<file path="src/rtl/stoch_to_binary.sv">
// Stochastic-bitstream to binary converter: counts the ones among a window of
// window_len qualified stream bits and reports the total with a one-cycle done.
module stoch_to_binary #(
  parameter int WIDTH = 9
) (
  input  logic             clk,
  input  logic             rst,
  input  logic             start,
  input  logic [WIDTH-1:0] window_len,
  input  logic             bit_in,
  input  logic             bit_valid,
  output logic             busy,
  output logic             done,
  output logic [WIDTH-1:0] value
);

  localparam logic [1:0] IDLE  = 2'd0;
  localparam logic [1:0] ACCUM = 2'd1;
  localparam logic [1:0] DONE  = 2'd2;

  logic [1:0]       state;
  logic [WIDTH-1:0] len_q;
  logic [WIDTH-1:0] cnt_q;
  logic [WIDTH-1:0] ones_q;
  logic [WIDTH-1:0] value_q;
  logic [WIDTH-1:0] ones_next;
  logic             last_bit;

  // The ones count is bounded by len_q, so this add can never wrap.
  assign ones_next = ones_q + WIDTH'(bit_in);
  assign last_bit  = (cnt_q == len_q - WIDTH'(1));

  assign busy  = (state == ACCUM);
  assign done  = (state == DONE);
  assign value = value_q;

  // NOTE: all state is updated with non-blocking assignments so every register
  // samples the pre-edge values of the others, independent of statement order.
  always_ff @(posedge clk) begin
    if (rst) begin
      state   <= IDLE;
      len_q   <= '0;
      cnt_q   <= '0;
      ones_q  <= '0;
      value_q <= '0;
    end else begin
      case (state)
        IDLE: begin
          if (start) begin
            if (window_len != '0) begin
              len_q  <= window_len;
              cnt_q  <= '0;
              ones_q <= '0;
              state  <= ACCUM;
            end else begin
              value_q <= '0;
              state   <= DONE;
            end
          end
        end
        ACCUM: begin
          if (bit_valid) begin
            cnt_q  <= cnt_q + WIDTH'(1);
            ones_q <= ones_next;
            if (last_bit) begin
              value_q <= ones_next;
              state   <= DONE;
            end
          end
        end
        DONE:    state <= IDLE;
        default: state <= IDLE;
      endcase
    end
  end

endmodule

</file>
<file path="config.mk">
export PLATFORM = asap7
export DESIGN_NAME = stoch_to_binary
export DESIGN_NICKNAME = d
export VERILOG_FILES = /design/src/rtl/stoch_to_binary.sv
export SDC_FILE = /design/constraint.sdc
export NUM_CORES = 1
export LEC_CHECK = 0
export BUFFER_PORTS_ARGS = -buffer_cell BUFx2_ASAP7_75t_R
export CAP_MARGIN = 20
export CORE_ASPECT_RATIO = 1.25
export CORE_MARGIN = 1
export CORE_UTILIZATION = 54
export CORNER = TC
export CTS_CLUSTER_DIAMETER = 30
export DETAILED_ROUTE_END_ITERATION = 10
export PLACE_DENSITY_LB_ADDON = 0.3
export SYNTH_ARGS = -nofsm -noshare
export SYNTH_HDL_FRONTEND = slang
export SYNTH_SLANG_ARGS = --single-unit
</file>
<file path="constraint.sdc">
# times in ps, capacitances in fF
create_clock -name clk -period 330 [get_ports clk]
set_input_delay 66 -clock clk [delete_from_list [all_inputs] [get_ports clk]]
set_output_delay 66 -clock clk [all_outputs]
set_load 3 [all_outputs]
</file>
<file path="asap7_excerpts/config.mk">
# From asap7/config.mk (excerpt)
# The design's config.mk overrides what is set with ?=.
export DONT_USE_CELLS          = *x1p*_ASAP7* *xp*_ASAP7*
export DONT_USE_CELLS          += SDF* ICG*
export IO_PLACER_H             ?= M4
export IO_PLACER_V             ?= M5
export MIN_ROUTING_LAYER       ?= M2
export MIN_CLK_ROUTING_LAYER   ?= M4
export MAX_ROUTING_LAYER       ?= M7
</file>
<file path="asap7_excerpts/tech.lef">
# From asap7/lef/asap7_tech_1x_201209.lef (excerpt)
LAYER M1
  TYPE ROUTING ;
  DIRECTION VERTICAL ;
  PITCH 0.036 ;
  WIDTH 0.018 ;
END M1
LAYER M2
  TYPE ROUTING ;
  DIRECTION HORIZONTAL ;
  WIDTH 0.018 ;
  PITCH 0.045 0.036 ;
END M2
LAYER M3
  TYPE ROUTING ;
  DIRECTION VERTICAL ;
  PITCH 0.036 ;
  WIDTH 0.018 ;
END M3
LAYER M4
  TYPE ROUTING ;
  DIRECTION HORIZONTAL ;
  PITCH 0.048 ;
  WIDTH 0.024 ;
END M4
LAYER M5
  TYPE ROUTING ;
  DIRECTION VERTICAL ;
  PITCH 0.048 ;
  WIDTH 0.024 ;
END M5
LAYER M6
  TYPE ROUTING ;
  DIRECTION HORIZONTAL ;
  PITCH 0.064 ;
  WIDTH 0.032 ;
END M6
LAYER M7
  TYPE ROUTING ;
  DIRECTION VERTICAL ;
  PITCH 0.064 ;
  WIDTH 0.032 ;
  TYPE ROUTING ;
  DIRECTION VERTICAL ;
END M7
# From asap7/lef/asap7sc7p5t_28_R_1x_220121a.lef (excerpt)
SITE asap7sc7p5t
  CLASS CORE ;
  SIZE 0.054 BY 0.270 ;
END asap7sc7p5t
</file>
<file path="asap7_excerpts/setRC.tcl">
# From asap7/setRC.tcl (excerpt)
# kohm/um and fF/um, for estimates until the routed wires are extracted.
set_layer_rc -layer M2 -resistance 4.62311E-02 -capacitance 1.84542E-01
set_layer_rc -layer M3 -resistance 3.63251E-02 -capacitance 1.53955E-01
set_layer_rc -layer M4 -resistance 2.03083E-02 -capacitance 1.89434E-01
set_layer_rc -layer M5 -resistance 1.93005E-02 -capacitance 1.71593E-01
set_layer_rc -layer M6 -resistance 1.18619E-02 -capacitance 1.76146E-01
set_layer_rc -layer M7 -resistance 1.25311E-02 -capacitance 1.47030E-01
set_wire_rc -signal -resistance 3.23151E-02 -capacitance 1.73323E-01
set_wire_rc -clock -resistance 5.13971E-02 -capacitance 1.44549E-01
</file>
<file path="asap7_excerpts/cells.lib">
/* Parts of the Liberty data used for synthesis and timing (excerpt, values as in the source).
   Cells: for some kinds of gate, the type with the most total area after synthesis of run 1. It
   also covers part of the worst setup path after layout of run 1. Delay tables are given for some
   arcs of that path, cut to the rows and columns near its slews and loads. Where several tables fit
   an arc's edges, the slowest sets its delay; tables that set no delay on this path are left out.
   The other tables are samples, cut to their first index points. All files have the units and
   conditions of the first. Other cells, attributes and tables are omitted. */
/* asap7/lib/NLDM/asap7sc7p5t_AO_RVT_TT_nldm_211120.lib.gz */
library (asap7sc7p5t_AO_RVT_TT_nldm_211120) {
  delay_model : table_lookup;
  capacitive_load_unit (1,ff);
  leakage_power_unit : "1pW";
  time_unit : "1ps";
  voltage_unit : "1V";
  nom_temperature : 25;
  nom_voltage : 0.7;
  operating_conditions (PVT_0P7V_25C) {
    process : 1;
    temperature : 25;
    voltage : 0.7;
  }
  lu_table_template (delay_template_7x7_x1) {
    variable_1 : input_net_transition;
    variable_2 : total_output_net_capacitance;
  }
  cell (AO21x1_ASAP7_75t_R) {
    area : 0.08748;
    leakage_power () {
      value : 121.333;
    }
    pin (Y) {
      direction : output;
      function : "(A1 * A2) + (B)";
      max_capacitance : 46.08;
    }
    pin (A1) {
      direction : input;
      capacitance : 0.556025;
      rise_capacitance : 0.556025;
      fall_capacitance : 0.547479;
    }
    pin (A2) {
      direction : input;
      capacitance : 0.57002;
      rise_capacitance : 0.57002;
      fall_capacitance : 0.56961;
    }
    pin (B) {
      direction : input;
      capacitance : 0.570737;
      rise_capacitance : 0.56451;
      fall_capacitance : 0.570737;
    }
  }
  cell (AO32x1_ASAP7_75t_R) {
    area : 0.11664;
    pin (Y) {
      direction : output;
      function : "(A1 * A2 * A3) + (B1 * B2)";
      max_capacitance : 46.08;
      timing () {
        related_pin : "A3";
        timing_sense : positive_unate;
        timing_type : combinational;
        when : "(A1 * A2 * B1 * !B2)";
        cell_fall (delay_template_7x7_x1) {
          index_1 ("5, 10, 20");
          index_2 ("0.72, 1.44, 2.88, 5.76");
          values ( \
            "29.8476, 33.2984, 38.9763, 49.0875", \
            "31.2542, 34.6926, 40.4249, 50.5347", \
            "33.9202, 37.3671, 43.119, 53.2238" \
          );
        }
      }
    }
    pin (A1) {
      direction : input;
      capacitance : 0.502399;
      rise_capacitance : 0.498511;
      fall_capacitance : 0.502399;
    }
    pin (A2) {
      direction : input;
      capacitance : 0.416872;
      rise_capacitance : 0.416872;
      fall_capacitance : 0.413182;
    }
    pin (A3) {
      direction : input;
      capacitance : 0.465327;
      rise_capacitance : 0.465327;
      fall_capacitance : 0.461051;
    }
    pin (B1) {
      direction : input;
      capacitance : 0.443051;
      rise_capacitance : 0.443051;
      fall_capacitance : 0.443037;
    }
    pin (B2) {
      direction : input;
      capacitance : 0.401133;
      rise_capacitance : 0.401133;
      fall_capacitance : 0.395474;
    }
  }
}
/* asap7/lib/NLDM/asap7sc7p5t_INVBUF_RVT_TT_nldm_220122.lib.gz */
library (asap7sc7p5t_INVBUF_RVT_TT_nldm_211120) {
  lu_table_template (delay_template_7x7_x1) {
    variable_1 : input_net_transition;
    variable_2 : total_output_net_capacitance;
  }
  cell (BUFx3_ASAP7_75t_R) {
    area : 0.08748;
    pin (Y) {
      direction : output;
      function : "A";
      max_capacitance : 92.16;
      timing () {
        related_pin : "A";
        timing_sense : positive_unate;
        timing_type : combinational;
        cell_fall (delay_template_7x7_x1) {
          index_1 ("10, 20, 40, 80");
          index_2 ("1.44, 2.88");
          values ( \
            "18.3329, 20.5664", \
            "22.0225, 24.2364", \
            "28.2286, 30.5576", \
            "36.802, 39.3076" \
          );
        }
      }
    }
    pin (A) {
      direction : input;
      capacitance : 0.62959;
      rise_capacitance : 0.62959;
      fall_capacitance : 0.629566;
    }
  }
}
/* asap7/lib/NLDM/asap7sc7p5t_OA_RVT_TT_nldm_211120.lib.gz */
library (asap7sc7p5t_OA_RVT_TT_nldm_211120) {
  lu_table_template (delay_template_7x7_x1) {
    variable_1 : input_net_transition;
    variable_2 : total_output_net_capacitance;
  }
  cell (OAI21x1_ASAP7_75t_R) {
    area : 0.11664;
    pin (Y) {
      direction : output;
      function : "(!A1 * !A2) + (!B)";
      max_capacitance : 46.08;
      timing () {
        related_pin : "B";
        timing_sense : negative_unate;
        timing_type : combinational;
        when : "(!A1 * A2)";
        cell_rise (delay_template_7x7_x1) {
          index_1 ("10, 20, 40, 80");
          index_2 ("0.72, 1.44");
          values ( \
            "7.60253, 9.22537", \
            "10.0604, 12.2765", \
            "13.3827, 16.5399", \
            "17.9001, 22.2885" \
          );
        }
      }
    }
    pin (A1) {
      direction : input;
      capacitance : 1.1124;
      rise_capacitance : 1.1124;
      fall_capacitance : 1.09705;
    }
    pin (A2) {
      direction : input;
      capacitance : 0.952497;
      rise_capacitance : 0.952497;
      fall_capacitance : 0.952422;
    }
    pin (B) {
      direction : input;
      capacitance : 1.25069;
      rise_capacitance : 1.24855;
      fall_capacitance : 1.25069;
    }
  }
}
/* asap7/lib/NLDM/asap7sc7p5t_SEQ_RVT_TT_nldm_220123.lib */
library (asap7sc7p5t_SEQ_RVT_TT_nldm_220123) {
  lu_table_template (delay_template_7x7) {
    variable_1 : input_net_transition;
    variable_2 : total_output_net_capacitance;
  }
  power_lut_template (passive_power_template_7x1) {
    variable_1 : input_transition_time;
  }
  cell (DFFHQNx1_ASAP7_75t_R) {
    area : 0.2916;
    leakage_power () {
      value : 229.737;
    }
    pin (QN) {
      direction : output;
      function : "IQN";
      max_capacitance : 46.08;
      timing () {
        related_pin : "CLK";
        timing_sense : non_unate;
        timing_type : rising_edge;
        cell_fall (delay_template_7x7) {
          index_1 ("20, 40");
          index_2 ("1.44, 2.88, 5.76");
          values ( \
            "55.6394, 63.9543, 76.3841", \
            "61.2689, 69.5821, 82.014" \
          );
        }
      }
    }
    pin (CLK) {
      direction : input;
      capacitance : 0.474736;
      rise_capacitance : 0.474467;
      fall_capacitance : 0.474736;
      internal_power () {
        when : "(!D * !QN)";
        fall_power (passive_power_template_7x1) {
          index_1 ("5, 10, 20");
          values ( \
            "0.573837, 0.570405, 0.564506" \
          );
        }
      }
    }
    pin (D) {
      direction : input;
      capacitance : 0.558822;
      rise_capacitance : 0.558822;
      fall_capacitance : 0.555706;
    }
    ff (IQN,IQNN) {
      clocked_on : "CLK";
      next_state : "!D";
    }
  }
}
/* asap7/lib/NLDM/asap7sc7p5t_SIMPLE_RVT_TT_nldm_211120.lib.gz */
library (asap7sc7p5t_SIMPLE_RVT_TT_nldm_211120) {
  lu_table_template (delay_template_7x7_x1) {
    variable_1 : input_net_transition;
    variable_2 : total_output_net_capacitance;
  }
  power_lut_template (power_template_7x7_x1) {
    variable_1 : input_transition_time;
    variable_2 : total_output_net_capacitance;
  }
  cell (NAND2x1_ASAP7_75t_R) {
    area : 0.08748;
    leakage_power () {
      value : 91.2355;
    }
    pin (Y) {
      direction : output;
      function : "(!A) + (!B)";
      max_capacitance : 46.08;
    }
    pin (A) {
      direction : input;
      capacitance : 0.990183;
      rise_capacitance : 0.990183;
      fall_capacitance : 0.953971;
    }
    pin (B) {
      direction : input;
      capacitance : 0.990331;
      rise_capacitance : 0.988843;
      fall_capacitance : 0.990331;
    }
  }
  cell (OR3x1_ASAP7_75t_R) {
    area : 0.08748;
    leakage_power () {
      value : 98.7865;
    }
    pin (Y) {
      direction : output;
      function : "(A) + (B) + (C)";
      max_capacitance : 46.08;
      timing () {
        related_pin : "B";
        timing_sense : positive_unate;
        timing_type : combinational;
        cell_fall (delay_template_7x7_x1) {
          index_1 ("5, 10, 20");
          index_2 ("0.72, 1.44, 2.88");
          values ( \
            "27.4302, 31.0292, 36.947", \
            "28.5706, 32.1562, 38.094", \
            "30.9661, 34.5532, 40.4876" \
          );
        }
      }
    }
    pin (A) {
      direction : input;
      capacitance : 0.591509;
      rise_capacitance : 0.591509;
      fall_capacitance : 0.589412;
    }
    pin (B) {
      direction : input;
      capacitance : 0.553062;
      rise_capacitance : 0.541743;
      fall_capacitance : 0.553062;
    }
    pin (C) {
      direction : input;
      capacitance : 0.553348;
      rise_capacitance : 0.540973;
      fall_capacitance : 0.553348;
    }
  }
  cell (OR4x2_ASAP7_75t_R) {
    area : 0.11664;
    pin (Y) {
      direction : output;
      function : "(A) + (B) + (C) + (D)";
      max_capacitance : 92.16;
      timing () {
        related_pin : "C";
        timing_sense : positive_unate;
        timing_type : combinational;
        cell_fall (delay_template_7x7_x1) {
          index_1 ("10, 20");
          index_2 ("1.44, 2.88, 5.76, 11.52");
          values ( \
            "45.8461, 50.5605, 57.9563, 69.9492", \
            "47.8469, 52.5477, 59.9689, 71.9651" \
          );
        }
      }
    }
    pin (A) {
      direction : input;
      capacitance : 0.594252;
      rise_capacitance : 0.594252;
      fall_capacitance : 0.593237;
    }
    pin (B) {
      direction : input;
      capacitance : 0.551577;
      rise_capacitance : 0.539858;
      fall_capacitance : 0.551577;
    }
    pin (C) {
      direction : input;
      capacitance : 0.548324;
      rise_capacitance : 0.536945;
      fall_capacitance : 0.548324;
    }
    pin (D) {
      direction : input;
      capacitance : 0.565738;
      rise_capacitance : 0.553435;
      fall_capacitance : 0.565738;
    }
  }
  cell (XNOR2x2_ASAP7_75t_R) {
    area : 0.16038;
    leakage_power () {
      value : 236.537;
    }
    pin (Y) {
      direction : output;
      function : "(A * B) + (!A * !B)";
      max_capacitance : 92.16;
      internal_power () {
        related_pin : "B";
        when : "!A";
        rise_power (power_template_7x7_x1) {
          index_1 ("5, 10");
          index_2 ("1.44, 2.88");
          values ( \
            "0.489691, 0.497529", \
            "0.485732, 0.493245" \
          );
        }
      }
    }
    pin (A) {
      direction : input;
      capacitance : 0.972655;
      rise_capacitance : 0.968393;
      fall_capacitance : 0.972655;
    }
    pin (B) {
      direction : input;
      capacitance : 0.940348;
      rise_capacitance : 0.940348;
      fall_capacitance : 0.83577;
    }
  }
  cell (XOR2x2_ASAP7_75t_R) {
    area : 0.16038;
    pin (Y) {
      direction : output;
      function : "(A * !B) + (!A * B)";
      max_capacitance : 92.16;
      timing () {
        related_pin : "B";
        timing_sense : positive_unate;
        timing_type : combinational;
        when : "!A";
        cell_fall (delay_template_7x7_x1) {
          index_1 ("5, 10");
          index_2 ("1.44, 2.88");
          values ( \
            "26.3163, 29.9413", \
            "27.651, 31.2675" \
          );
        }
      }
    }
    pin (A) {
      direction : input;
      capacitance : 0.920837;
      rise_capacitance : 0.839147;
      fall_capacitance : 0.920837;
    }
    pin (B) {
      direction : input;
      capacitance : 0.972031;
      rise_capacitance : 0.972031;
      fall_capacitance : 0.964337;
    }
  }
}
</file>
### Word level (Yosys, flattened, before mapping)

Cells that the tools add are included.

* flip-flop bits (word level): 38
* bits in latches: 0
* bits in writable memories: 0
* memory bits (read-only): 0
* input bits: 14
* output and inout bits: 11
* logic and storage cells: 39
* memories: 0

* add/subtract/negate cells: 3
* multiply operators: 0
* div/mod/pow operators: 0
* magnitude comparators: 0
* equality and inequality tests: 8
* shift operators: 0
* muxes and demuxes: 16
* bitwise operators: 0
* reductions and logical operators: 7

Operators with widths (count)
* 9-bit two-way mux: 8
* 9-bit case mux with 2 select lines: 3
* 9-bit by 1-bit adder with 9-bit output: 1
* 9-bit by 1-bit adder with 9-bit output (second input constant): 1
* 9-bit equality test: 1
* 9-bit nonzero test: 1
* 9-bit by 1-bit subtractor with 9-bit output (second input constant): 1
* 2-bit two-way mux: 4
* 2-bit != test (second input constant): 4
* 3-bit AND reduction: 2
* 5-bit AND reduction: 1
* 2-bit case mux with 2 select lines: 1
* 4-bit AND reduction: 1
* 2-bit by 1-bit equality test with 1-bit output (second input constant): 1
* 2-bit equality test (second input constant): 1
* 2-bit logical NOT: 1
* 2-bit by 1-bit != test with 1-bit output (second input constant): 1
* 2-bit nonzero test: 1

### Depth between registers and ports, before layout

Gate-level depths: netlist of run 1.

* depth after elaboration: 5
* mapped depth: 8
* mapped depth without buffers: 7

### Least setup slack after synthesis of run 1

No wires, ideal clock.

* kind: reg2reg
* start point: reg len_q[2]
* end point: reg value_q[6], in the netlist value[6]
* setup time: 20.1 ps
* arrival time: 318.8 ps
* required time: 309.9 ps
* path slack: -8.9 ps
* stages on the path, launching flop included: 8
* path buffers: 1
* period minus slack after synthesis: 338.9 ps
* cell sequence: DFFHQNx1 > AND5x1 > XNOR2x2 > AO21x1 > OR4x1 > BUFx6f > OR5x1 > OAI21x1

* longest elaborated chain between the ends: 4

RTL lines
* start: declaration: line 22 `logic [WIDTH-1:0] len_q;`
* start signal: assignment: line 51 `len_q <= window_len;`
* 9-bit by 1-bit subtractor with 9-bit output: line 31 `assign last_bit = (cnt_q == len_q - WIDTH'(1));`
* 9-bit equality test: line 31
* 2-bit by 1-bit != test with 1-bit output (no source line)
* 5-bit AND reduction (no source line)
* end signal: assignment: line 66 `value_q <= ones_next;`
* end: declaration: line 25 `logic [WIDTH-1:0] value_q;`

No other way between the ends.
A chain may end at the register's enable or synchronous reset.

### Worst setup path after layout of run 1

* start point: reg len_q[1]
* end point: reg value_q[7], in the netlist value[7]

The elaborated chain is that of the path after synthesis.

### Use of the excerpt's cells after synthesis of run 1

Instances and area
* DFFHQNx1: count 38, area 11.081 um^2
* XNOR2x2: count 13, area 2.085 um^2
* AO21x1: count 20, area 1.750 um^2
* NAND2x1: count 19, area 1.662 um^2
* OR3x1: count 18, area 1.575 um^2
* OAI21x1: count 10, area 1.166 um^2
* XOR2x2: count 5, area 0.802 um^2
* AO32x1: count 1, area 0.117 um^2
* BUFx3: count 1, area 0.087 um^2
* types not in the excerpt (19): count 141, area 13.224 um^2
* all cells: count 266, area 33.549 um^2

### Slew, load and delay along the final worst setup path of run 1

With extracted wires. A load is pins plus wire; the timer also models wire resistance, so a delay can differ from the table's value at that load.

* kind: reg2reg
* clock arrival at the launching flip-flop: 52.7 ps

Arc by arc
* DFFHQNx1: pins CLK to QN, transitions rise to fall, wire delay to the input 0.0 ps, slew at the input 33.5 ps, fanout 4, output load 3.06 fF, cell delay 68.4 ps, output arrival 121.2 ps
* BUFx3: pins A to Y, transitions fall to fall, wire delay to the input 0.2 ps, slew at the input 36.5 ps, fanout 1, output load 1.19 fF, cell delay 26.7 ps, output arrival 148.1 ps
* XOR2x2: pins B to Y, transitions fall to fall, wire delay to the input 0.1 ps, slew at the input 8.4 ps, fanout 2, output load 2.03 fF, cell delay 28.6 ps, output arrival 176.8 ps
* OR3x1: pins B to Y, transitions fall to fall, wire delay to the input 0.2 ps, slew at the input 14.3 ps, fanout 1, output load 0.69 fF, cell delay 29.4 ps, output arrival 206.5 ps
* AO32x1: pins A3 to Y, transitions fall to fall, wire delay to the input 0.1 ps, slew at the input 12.3 ps, fanout 2, output load 1.80 fF, cell delay 36.6 ps, output arrival 243.2 ps
* OR4x2: pins C to Y, transitions fall to fall, wire delay to the input 0.1 ps, slew at the input 19.4 ps, fanout 5, output load 3.95 fF, cell delay 54.8 ps, output arrival 298.2 ps
* OR5x1: pins D to Y, transitions fall to fall, wire delay to the input 0.6 ps, slew at the input 27.6 ps, fanout 1, output load 1.45 fF, cell delay 53.7 ps, output arrival 352.5 ps
* OAI21x1: pins B to Y, transitions fall to rise, wire delay to the input 0.2 ps, slew at the input 23.2 ps, fanout 1, output load 0.61 fF, cell delay 10.2 ps, output arrival 362.9 ps

* arrival time: 363.0 ps
* required time: 368.9 ps
* path slack: 5.9 ps

==> impl_metrics.py, run 1 <==
metrics = {
    "logic_synthesis": {
        "synth_warnings": 1,
        "postSynthCellCount": 266,
        "ys.flop_type": "DFFHQNx1",
        "synth_seq_cells": 38,
        "async_reset_ff_share_pct": 0,
        "syn-num-nets": 280,
        "ys_types": 28,
        "yosysSeqAreaShare_pct": 33.0,
        "synth_area_um2": 33.5,
        "syn_area_per_cell_um2": 0.126,
    },
    "timing": {
        "fin_skew_ps": 4.83,
        "slew_violations": 0,
        "period_share_pct": 98.2,
        "max_freq_ghz": 3.09,
        "hold_violations": 0,
        "slew_headroom_pct": 58.2,
        "period_needed_ps": 324,
        "setup_viol_count_final": 0,
        "whs_ps": 40.4,
        "rsz0062_at_grt": "false",
        "tightest_slew_ps": 134,
    },
    "grt": {
        "grt.overflow.total": 0,
        "grtUsageTotal_pct": 7.78,
        "grt_pass1_vias": 2275,
        "grt_first_pass_wirelength_um": 953,
        "grt_max_degree": 30,
    },
    "layout": {
        "final_area_um2": 39.4,
        "fill_cells": 328,
        "antenna_cells": 0,
        "seqCellArea_um2": 11.1,
        "mostFrequentLayoutCells": "DFFHQNx1, BUFx2, INVx1",
        "area_growth_pct": 17.4,
        "stdcell_count": 373,
        "drive_above_1_share_pct": 38.2,
        "multi_input_area_um2": 20.3,
        "final_common_cell": "DFFHQNx1",
        "fin_nets": 323,
    },
    "critical_path": {
        "crit_end": "value[7]$_SDFFE_PP0P_",
        "worstRegToRegCells": 7,
        "crit_slowest_cell": "DFFHQNx1",
        "reg2reg_to": "value[7]$_SDFFE_PP0P_",
        "reg2reg_setup_slack_ps": 6,
        "critPathMaxStageDelay_ps": 68,
        "crit_arrival_ps": 363,
        "crit_family": "simple AND/OR/NAND/NOR gates",
        "cp_cell_sequence": "BUFx3 -> XOR2x2 -> OR3x1 -> AO32x1 -> OR4x2 -> OR5x1 -> OAI21x1",
        "critical_path_class": "register to register",
        "critPathLaunchType": "register",
        "path_max_fanout": 5,
        "path_buf_inv": 1,
        "regToRegStartpoint": "len_q[1]$_SDFFE_PP0P_",
        "cp-end-kind": "register",
        "cp_data_required_time_ps": 369,
        "startpoint": "len_q[1]$_SDFFE_PP0P_",
        "cp.depth": 7,
    },
    "placed_design": {
        "dp_hpwl_um": 433,
        "postPlaceCellArea_um2": 38.1,
        "portBuffers": 24,
        "place_inst": 361,
        "gp_congestion": 0.540,
    },
    "drt": {
        "viasPerCell": 6.49,
        "firstDrtPassIters": 4,
        "vias": 2419,
        "drt_iter0_drc": 21,
        "wirelength_um": 582,
        "route.m3.wl_um": 313,
        "drc": 0,
        "wl_m2_um": 217,
        "ant_nets": 0,
        "top_layer": "M5",
        "wl_m4_um": 40,
        "post_drt_wl_per_cell_um": 1.56,
    },
    "clock_network": {
        "clock-root-buffer": "BUFx2",
        "cts.sinks": 38,
        "cts-buffers-inserted": 5,
        "clock_latency_ps": 54,
        "cts_tree": "done",
        "clk_pin_slew_ps": 35,
        "holdBufCountCts": 0,
        "ctsHtreeMaxLevel": 2,
        "clock_path_buffers": 2,
    },
    "floorplanning": {
        "die_h_um": 10.8,
        "ios": 25,
        "core.rowCount": 32,
        "fp.dieW_um": 9.05,
        "core_area_um2": 60.7,
        "start_util_pct": 55.3,
        "dieArea_um2": 97.8,
    },
    "power_and_ir_drop": {
        "p_comb_share_pct": 24.6,
        "p_int_uw": 223,
        "vdd_drop_max_v": 0.00179,
        "swShare_pct": 28.5,
        "power.density_mw_per_mm2": 7920,
        "clockPowerShare_pct": 27.4,
        "totalPowerFinal_uw": 312,
        "p_sw_uw": 88.8,
        "p_leak_nw": 35.7,
        "p_seq_share_pct": 47.9,
    },
    "run": {
        "drv_cap": 0,
    },
    "min_path": {
        "hp-class": "input port to register",
        "worstHoldStart": "window_len[6]",
    },
    "outcome": {
        "status": "completed",
    },
}
flip-flops by register name, summed over array words and instances (netlist names):
register / count
cnt_q: 9
len_q: 9
ones_q: 9
state: 2
value: 9
Yosys cell counts, types with 3 or more instances:
| library cell | number | area [um2] |
|---|---|---|
| OR2x2 | 8 | 0.700 |
| XNOR2x2 | 13 | 2.08 |
| OR5x1 | 8 | 0.933 |
| DFFHQNx1 | 38 | 11.1 |
| XOR2x2 | 5 | 0.802 |
| OR3x1 | 18 | 1.57 |
| OA21x2 | 12 | 1.22 |
| AOI211x1 | 6 | 1.05 |
| AND2x2 | 5 | 0.437 |
| AO21x1 | 20 | 1.75 |
| AND3x1 | 13 | 1.14 |
| NAND3x1 | 3 | 0.481 |
| OR4x1 | 7 | 0.714 |
| AOI21x1 | 8 | 0.933 |
| INVx1 | 28 | 1.22 |
| OAI21x1 | 10 | 1.17 |
| BUFx2 | 12 | 0.875 |
| NAND2x1 | 19 | 1.66 |
| NOR2x1 | 11 | 0.962 |
| OA211x2 | 12 | 1.40 |
layer usage:
| layer | vias up | GRT usage [%] |
|---|---|---|
| M1 | 1010 | - |
| M2 | 1309 | 14.9 |
| M3 | 85 | 17.6 |
| M4 | 15 | 2.35 |
| M5 | 0 | 2.72 |
| M6 | 0 | 0 |
| M7 | - | 0 |
stage by stage:
step | util (%) | setup TNS (ps) | worst slack (ps)
3_5_place_dp | 62.9 | -52.7 | -8.56
3_3_place_gp | 62.9 | -14.3 | -3.16
6_report | 64.9 | 0 | 5.95
4_1_cts | 64.6 | 0 | 5.17
2_1_floorplan | - | 0 | 0.0854
5_1_grt | 64.9 | 0 | 3.14
power groups by stage:
stage,clock [mW],combinational [mW],sequential (mW)
global route,0.0902,0.0797,0.150
floorplan,0,0.0588,0.155
global placement,0,0.0732,0.156
detailed placement,0,0.0737,0.156
CTS,0.0861,0.0766,0.149
finish,0.0856,0.0768,0.150
final cells by class:
class	instances	share of cell area, %
clock buffer	7	1.96
sequential	38	28.2
multi-input combinational	186	51.6
tap	64	4.74
timing repair buffer	50	10.4
inverter	28	3.15
worst min-delay path by stage:
stage,end,slack (ps),cells after the start
after detailed placement,ones_q[5]$_SDFFE_PP0P_,66,1
after global routing,len_q[6]$_SDFFE_PP0P_,36,2
after global placement,ones_q[5]$_SDFFE_PP0P_,66,1
after CTS,len_q[6]$_SDFFE_PP0P_,40,2
after floorplan,ones_q[5]$_SDFFE_PP0P_,61,1
final,len_q[6]$_SDFFE_PP0P_,40,2
repair_timing:
item / in CTS / in global routing
endpoints found under the setup margin: 9 / 2
setup buffers: 2 / 2
resized for setup: 1 / 1
pin swaps: 1 / 1
cloned: 1 / 0
cells by family after synthesis:
kind of cell | count (synthesis) | share of synthesized area (%)
AOI/OAI and AO/OA | 70 | 23.4
xor gates and xnor gates | 20 | 9.65
buffers and inverters | 43 | 7.30
DFF | 38 | 33.0
and+or+nand+nor | 95 | 26.6
(Power assumes the default switching activity.)
==> run 2, diff against run 1 <==
--- a/config.mk
+++ b/config.mk
@@ -7,13 +7,16 @@
 export LEC_CHECK = 0
 export BUFFER_PORTS_ARGS = -buffer_cell BUFx2_ASAP7_75t_R
 export CAP_MARGIN = 20
+export CELL_PAD_IN_SITES_DETAIL_PLACEMENT = 1
+export CELL_PAD_IN_SITES_GLOBAL_PLACEMENT = 1
 export CORE_ASPECT_RATIO = 1.25
 export CORE_MARGIN = 1
-export CORE_UTILIZATION = 54
+export CORE_UTILIZATION = 35
 export CORNER = TC
 export CTS_CLUSTER_DIAMETER = 30
 export DETAILED_ROUTE_END_ITERATION = 10
 export PLACE_DENSITY_LB_ADDON = 0.3
+export RECOVER_POWER = 25
 export SYNTH_ARGS = -nofsm -noshare
 export SYNTH_HDL_FRONTEND = slang
 export SYNTH_SLANG_ARGS = --single-unit
==> run 2 against run 1 <==
- cell area increased by 2.8%
- maximum frequency decreased by 1.2%
- global-route usage decreased by 1.4 points
- die area increased by 42%
- register-to-register slack got worse by 4 ps
- first-iteration DRC count increased by 150%
- via count increased by 1.6%
- critical endpoint is now value[0]$_SDFFE_PP0P_
- sequential power about the same
- total power increased by 3.9%
- hold slack got worse by 2.6 ps
- clock skew decreased by 1.5 ps
- clock power increased by 11%
- largest power group unchanged
- highest routed layer unchanged
==> impl_metrics.py, run 2 (synthesis gave the netlist of run 1 again) <==
metrics = {
    "drt": {
        "drt_iter0_drc": 52,
        "wirelength_um": 684,
        "vias": 2458,
        "ant_nets": 0,
        "post_drt_wl_per_cell_um": 1.73,
        "top_layer": "M5",
        "wl_m4_um": 40,
        "viasPerCell": 6.22,
        "firstDrtPassIters": 2,
        "route.m3.wl_um": 361,
        "drc": 0,
        "wl_m2_um": 263,
    },
    "timing": {
        "fin_skew_ps": 3.31,
        "slew_headroom_pct": 58.8,
        "max_freq_ghz": 3.05,
        "slew_violations": 0,
        "rsz0062_at_grt": "true",
        "tightest_slew_ps": 132,
        "period_share_pct": 99.4,
        "period_needed_ps": 328,
        "hold_violations": 0,
        "setup_viol_count_final": 0,
    },
    "clock_network": {
        "clock_path_buffers": 2,
        "clock_latency_ps": 57,
        "clock-root-buffer": "BUFx4",
        "ctsHtreeMaxLevel": 2,
        "cts-buffers-inserted": 5,
        "cts.sinks": 38,
        "cts_tree": "done",
        "clk_pin_slew_ps": 24,
    },
    "floorplanning": {
        "fp.dieW_um": 10.8,
        "dieArea_um2": 139,
        "core_area_um2": 93.9,
        "ios": 25,
        "die_h_um": 12.9,
        "start_util_pct": 35.7,
        "core.rowCount": 40,
    },
    "grt": {
        "grt.overflow.total": 0,
        "grt_max_degree": 20,
        "grt_pass1_vias": 2445,
        "grtUsageTotal_pct": 6.35,
        "grt_first_pass_wirelength_um": 1120,
    },
    "critical_path": {
        "worstRegToRegCells": 7,
        "cp-end-kind": "register",
        "critPathLaunchType": "register",
        "critical_path_class": "register to register",
        "crit_arrival_ps": 382,
        "cp_data_required_time_ps": 384,
        "startpoint": "len_q[2]$_SDFFE_PP0P_",
        "reg2reg_setup_slack_ps": 2,
        "crit_end": "value[0]$_SDFFE_PP0P_",
        "regToRegStartpoint": "len_q[2]$_SDFFE_PP0P_",
        "reg2reg_to": "value[0]$_SDFFE_PP0P_",
        "path_max_fanout": 6,
    },
    "layout": {
        "fin_nets": 328,
        "stdcell_count": 395,
        "final_common_cell": "DFFHQNx1",
        "fill_cells": 623,
        "mostFrequentLayoutCells": "DFFHQNx1, BUFx3, INVx1",
        "final_core_utilization_pct": 43.1,
        "drive_above_1_share_pct": 39.4,
        "area_growth_pct": 20.6,
        "antenna_cells": 0,
    },
    "power_and_ir_drop": {
        "vdd_drop_max_v": 0.00235,
        "power.density_mw_per_mm2": 8010,
        "p_leak_nw": 36.8,
        "totalPowerFinal_uw": 324,
    },
    "placed_design": {
        "dp_hpwl_um": 513,
        "place_inst": 382,
        "gp_congestion": 0.535,
        "portBuffers": 24,
    },
    "outcome": {
        "status": "completed",
    },
    "run": {
        "drv_cap": 0,
    },
    "min_path": {
        "hp-class": "input port to register",
    },
}
[run 2: changes by cell type in the layout (fill, tap and decap cells not counted)]
cell    before  now
BUFx10       2    1
BUFx2       29   25
BUFx3       25   29
BUFx4        0    5
BUFx4f       0    1
BUFx6f       1    2
[run 2: report_power, final]
| group | leakage [nW] | internal, mW | total (mW) | switching, mW |
|---|---|---|---|---|
| Clock | 1.11 | 0.0485 | 0.0947 | 0.0462 |
| Combinational | 27.2 | 0.0414 | 0.0799 | 0.0384 |
| Sequential | 8.47 | 0.143 | 0.150 | 0.00677 |
[run 2: worst min-delay path by stage]
stage                                      start                endpoint  slack (ps)  depth (start not counted)
after floorplan           ones_q[5]$_SDFFE_PP0P_  ones_q[5]$_SDFFE_PP0P_          61                          1
after global placement    ones_q[5]$_SDFFE_PP0P_  ones_q[5]$_SDFFE_PP0P_          65                          1
after detailed placement  ones_q[5]$_SDFFE_PP0P_  ones_q[5]$_SDFFE_PP0P_          66                          1
after CTS                          window_len[2]   len_q[2]$_SDFFE_PP0P_          38                          2
after global routing               window_len[2]   len_q[2]$_SDFFE_PP0P_          37                          2
final                                        rst  ones_q[2]$_SDFFE_PP0P_          38                          2
[run 2: worst max-delay path: stages, from the launching register on]
cell and delay, ps:
DFFHQNx2 74, AND4x2 47, XNOR2x2 38, OR3x1 32, OR4x2 56, BUFx3 28
AO21x1 26, AO21x1 25
[run 2: layout make-up]
class	instances	area (um2)	share of cell area [%]
clock buffer	8	0.904	2.23
inverter	28	1.24	3.06
multi-input combinational	186	20.3	50.2
sequential	38	11.1	27.4
tap	80	2.33	5.76
timing repair buffer	55	4.58	11.3
[run 2: through the flow]
stage | setup TNS (ps) | setup WS [ps] | hold slack, ps | instance area [um2]
6_report | 0 | 1.95 | 37.7 | 40.5
5_1_grt | -38.1 | -5.41 | 37.1 | 40.5
4_1_cts | 0 | 1.48 | 37.8 | 40.4
3_5_place_dp | -62.5 | -11.1 | 65.8 | 39.0
3_3_place_gp | -33.1 | -5.54 | 65.3 | 39.0
2_1_floorplan | 0 | 0.0854 | 61.4 | 33.8
[run 2: layer usage]
layer	global-route usage [%]	vias to the layer above
M6	0	0
M2	12.4	1357
M1	-	1019
M7	0	-
M3	14.1	69
M5	2.14	0
M4	2.17	13
[run 2: what timing repair did]
action,CTS,global route
setup endpoints to repair,9,11
pin swaps,1,4
resized for setup,1,1
setup buffers,4,0
cloned,0,1
hold buffers,0,0
==> run 3, diff against run 2 <==
--- a/config.mk
+++ b/config.mk
@@ -5,16 +5,18 @@
 export SDC_FILE = /design/constraint.sdc
 export NUM_CORES = 1
 export LEC_CHECK = 0
+export ABC_AREA = 1
 export BUFFER_PORTS_ARGS = -buffer_cell BUFx2_ASAP7_75t_R
 export CAP_MARGIN = 20
 export CELL_PAD_IN_SITES_DETAIL_PLACEMENT = 1
 export CELL_PAD_IN_SITES_GLOBAL_PLACEMENT = 1
 export CORE_ASPECT_RATIO = 1.25
 export CORE_MARGIN = 1
-export CORE_UTILIZATION = 35
+export CORE_UTILIZATION = 30
 export CORNER = TC
 export CTS_CLUSTER_DIAMETER = 30
 export DETAILED_ROUTE_END_ITERATION = 10
+export GPL_ROUTABILITY_DRIVEN = 0
 export PLACE_DENSITY_LB_ADDON = 0.3
 export RECOVER_POWER = 25
 export SYNTH_ARGS = -nofsm -noshare
==> run 3 against run 2 <==
- total power increased by 23%
- cell area increased by 6.6%
- die area increased by 27%
- global-route usage decreased by 0.93 points
- first-iteration DRC count decreased by 60%
- setup slack improved by 13 ps
- largest power group unchanged
==> impl_metrics.py, run 3 <==
metrics = {
    "timing": {
        "max_freq_ghz": 3.18,
        "tns_ps": 0,
        "slew_headroom_pct": 58.4,
        "whs_ps": 32.1,
        "slew_violations": 0,
        "fin_skew_ps": 3.00,
        "period_share_pct": 95.3,
        "tightest_slew_ps": 133,
        "setup_viol_count_final": 0,
        "hold_violations": 0,
        "rsz0062_at_grt": "false",
        "period_needed_ps": 315,
    },
    "critical_path": {
        "crit_top_cell": "OAI21x1",
        "crit_arrival_ps": 357,
        "cp-end-kind": "register",
        "cp_cell_sequence": "INVx1 -> NOR3x1 -> XOR2x1 -> XNOR2x2 -> OAI21x1 -> OAI21x1 -> BUFx6f -> NAND3x1 -> AOI21x1",
        "worstRegToRegCells": 9,
        "path_max_fanout": 9,
        "critPathLaunchType": "register",
        "cp_data_required_time_ps": 373,
        "critical_path_class": "register to register",
        "crit_slowest_cell": "DFFHQNx1",
        "reg2reg_to": "value[8]$_SDFFE_PP0P_",
        "regToRegStartpoint": "len_q[4]$_SDFFE_PP0P_",
        "reg2reg_setup_slack_ps": 15,
        "critPathMaxStageDelay_ps": 77,
    },
    "grt": {
        "grt_pass1_vias": 2571,
        "grt_max_degree": 20,
        "grt.overflow.total": 0,
        "grt_first_pass_wirelength_um": 1210,
        "grtUsageTotal_pct": 5.42,
    },
    "floorplanning": {
        "die_h_um": 14.6,
        "core.rowCount": 46,
        "fp.dieW_um": 12.1,
        "start_util_pct": 30.7,
        "ios": 25,
        "core_area_um2": 125,
        "dieArea_um2": 177,
    },
    "clock_network": {
        "post_cts_resized": 0,
        "ctsHtreeMaxLevel": 2,
        "clock_latency_ps": 56,
        "cts_tree": "done",
        "clock_path_buffers": 2,
        "holdBufCountCts": 0,
        "cts_setup_buffers": 0,
        "clk_pin_slew_ps": 23,
        "cts-buffers-inserted": 5,
        "clock-root-buffer": "BUFx4",
        "cts.sinks": 38,
    },
    "min_path": {
        "hp-class": "input port to register",
        "whs_path_depth": 2,
        "hold_path_end": "len_q[5]$_SDFFE_PP0P_",
        "worstHoldStart": "window_len[5]",
    },
    "logic_synthesis": {
        "synth_area_um2": 38.3,
        "synth_seq_cells": 38,
        "syn-num-nets": 328,
        "synth_warnings": 1,
        "async_reset_ff_share_pct": 0,
        "synth_most_common_cell": "INVx1",
        "synth_area_leader_cell": "DFFHQNx1",
        "synth_top_area_share_pct": 28.9,
        "postSynthCellCount": 314,
        "syn_area_per_cell_um2": 0.122,
        "ys.flop_type": "DFFHQNx1",
        "ys_types": 28,
        "synthTopCellsByArea": "DFFHQNx1, AOI21x1, NAND3x1",
        "yosysSeqAreaShare_pct": 28.9,
        "synth_common_cells": "INVx1, DFFHQNx1, AOI21x1, NAND2x1, OA21x2",
    },
    "layout": {
        "final_common_cell": "INVx1",
        "mostFrequentLayoutCells": "INVx1, DFFHQNx1, NAND2x1",
        "final_area_um2": 43.2,
        "antenna_cells": 0,
        "drive_above_1_share_pct": 30.9,
        "fin_nets": 357,
        "area_growth_pct": 12.6,
    },
    "power_and_ir_drop": {
        "totalPowerFinal_uw": 398,
        "p_leak_nw": 35.0,
        "power.density_mw_per_mm2": 9230,
        "vdd_drop_max_v": 0.00244,
    },
    "run": {
        "drv_cap": 0,
    },
    "drt": {
        "post_drt_wl_per_cell_um": 1.72,
        "firstDrtPassIters": 3,
        "drt_iter0_drc": 21,
        "viasPerCell": 5.87,
        "wirelength_um": 749,
        "ant_nets": 0,
        "vias": 2554,
        "drc": 0,
    },
    "placed_design": {
        "dp_hpwl_um": 596,
        "postPlaceCellArea_um2": 42.6,
        "portBuffers": 24,
    },
    "outcome": {
        "status": "completed",
    },
}
run 3: area by class of cell:
| cell class | count | area (um2) |
|---|---|---|
| Fill cell | 749 | 81.6 |
| Multi-Input combinational cell | 211 | 23.2 |
| Sequential cell | 38 | 11.1 |
| Timing Repair Buffer | 39 | 3.30 |
| Tap cell | 92 | 2.68 |
| Inverter | 48 | 2.23 |
| Clock buffer | 7 | 0.656 |
run 3: report_power, final:
| group | internal (mW) | total (mW) | switching (mW) |
|---|---|---|---|
| registers | 0.152 | 0.162 | 0.0106 |
| logic | 0.0646 | 0.157 | 0.0929 |
| clock network | 0.0335 | 0.0787 | 0.0452 |
| total | 0.250 | 0.398 | 0.149 |
run 3: stage by stage:
stage / util, % / std cells / setup WS (ps)
after floorplan: - / 314 / 29.3
after global routing: 34.6 / 435 / 1.48
after detailed placement: 34.1 / 428 / 15.5
after global placement: 34.1 / 428 / 15.9
after CTS: 34.6 / 435 / 14.6
final: 34.6 / 435 / 15.4
run 3: how the worst max path moves through the flow:
stage | start | endpoint | slack [ps]
final | len_q[4]$_SDFFE_PP0P_ | value[8]$_SDFFE_PP0P_ | 15
after global routing | len_q[0]$_SDFFE_PP0P_ | value[8]$_SDFFE_PP0P_ | 1
after CTS | len_q[4]$_SDFFE_PP0P_ | value[8]$_SDFFE_PP0P_ | 15
after detailed placement | window_len[3] | value[4]$_SDFFE_PP0P_ | 16
after global placement | window_len[3] | value[3]$_SDFFE_PP0P_ | 16
after floorplan | len_q[0]$_SDFFE_PP0P_ | value[0]$_SDFFE_PP0P_ | 29
run 3: worst max-delay path: cells and delay by family (launching register included):
| family | cells | cell delay (ps) |
|---|---|---|
| AND/OR/NAND/NOR | 2 | 43 |
| buffers and inverters | 2 | 61 |
| XOR/XNOR | 2 | 69 |
| AO/OA/AOI/OAI | 3 | 49 |
| flip-flops | 1 | 77 |
run 3: metal layers:
metal / wire length (um) / up-vias / GRT usage (%) / part of all wire [%]
M7: 0 / - / 0 / 0
M6: 0 / 0 / 0 / 0
M5: 20 / 0 / 1.77 / 2.7
M4: 25 / 21 / 1.52 / 3.3
M3: 401 / 54 / 11.9 / 54
M2: 302 / 1411 / 10.9 / 40
M1: - / 1068 / - / -
run 3: kinds of logic (layout without fill, tap and decap cells):
| logic type | after synthesis | after routing | synth area share [%] |
|---|---|---|---|
| compound gates | 89 | 89 | 25.2 |
| xor+xnor | 8 | 8 | 3.42 |
| buf+inv | 65 | 94 | 10.4 |
| flops | 38 | 38 | 28.9 |
| simple gates | 114 | 114 | 32.1 |
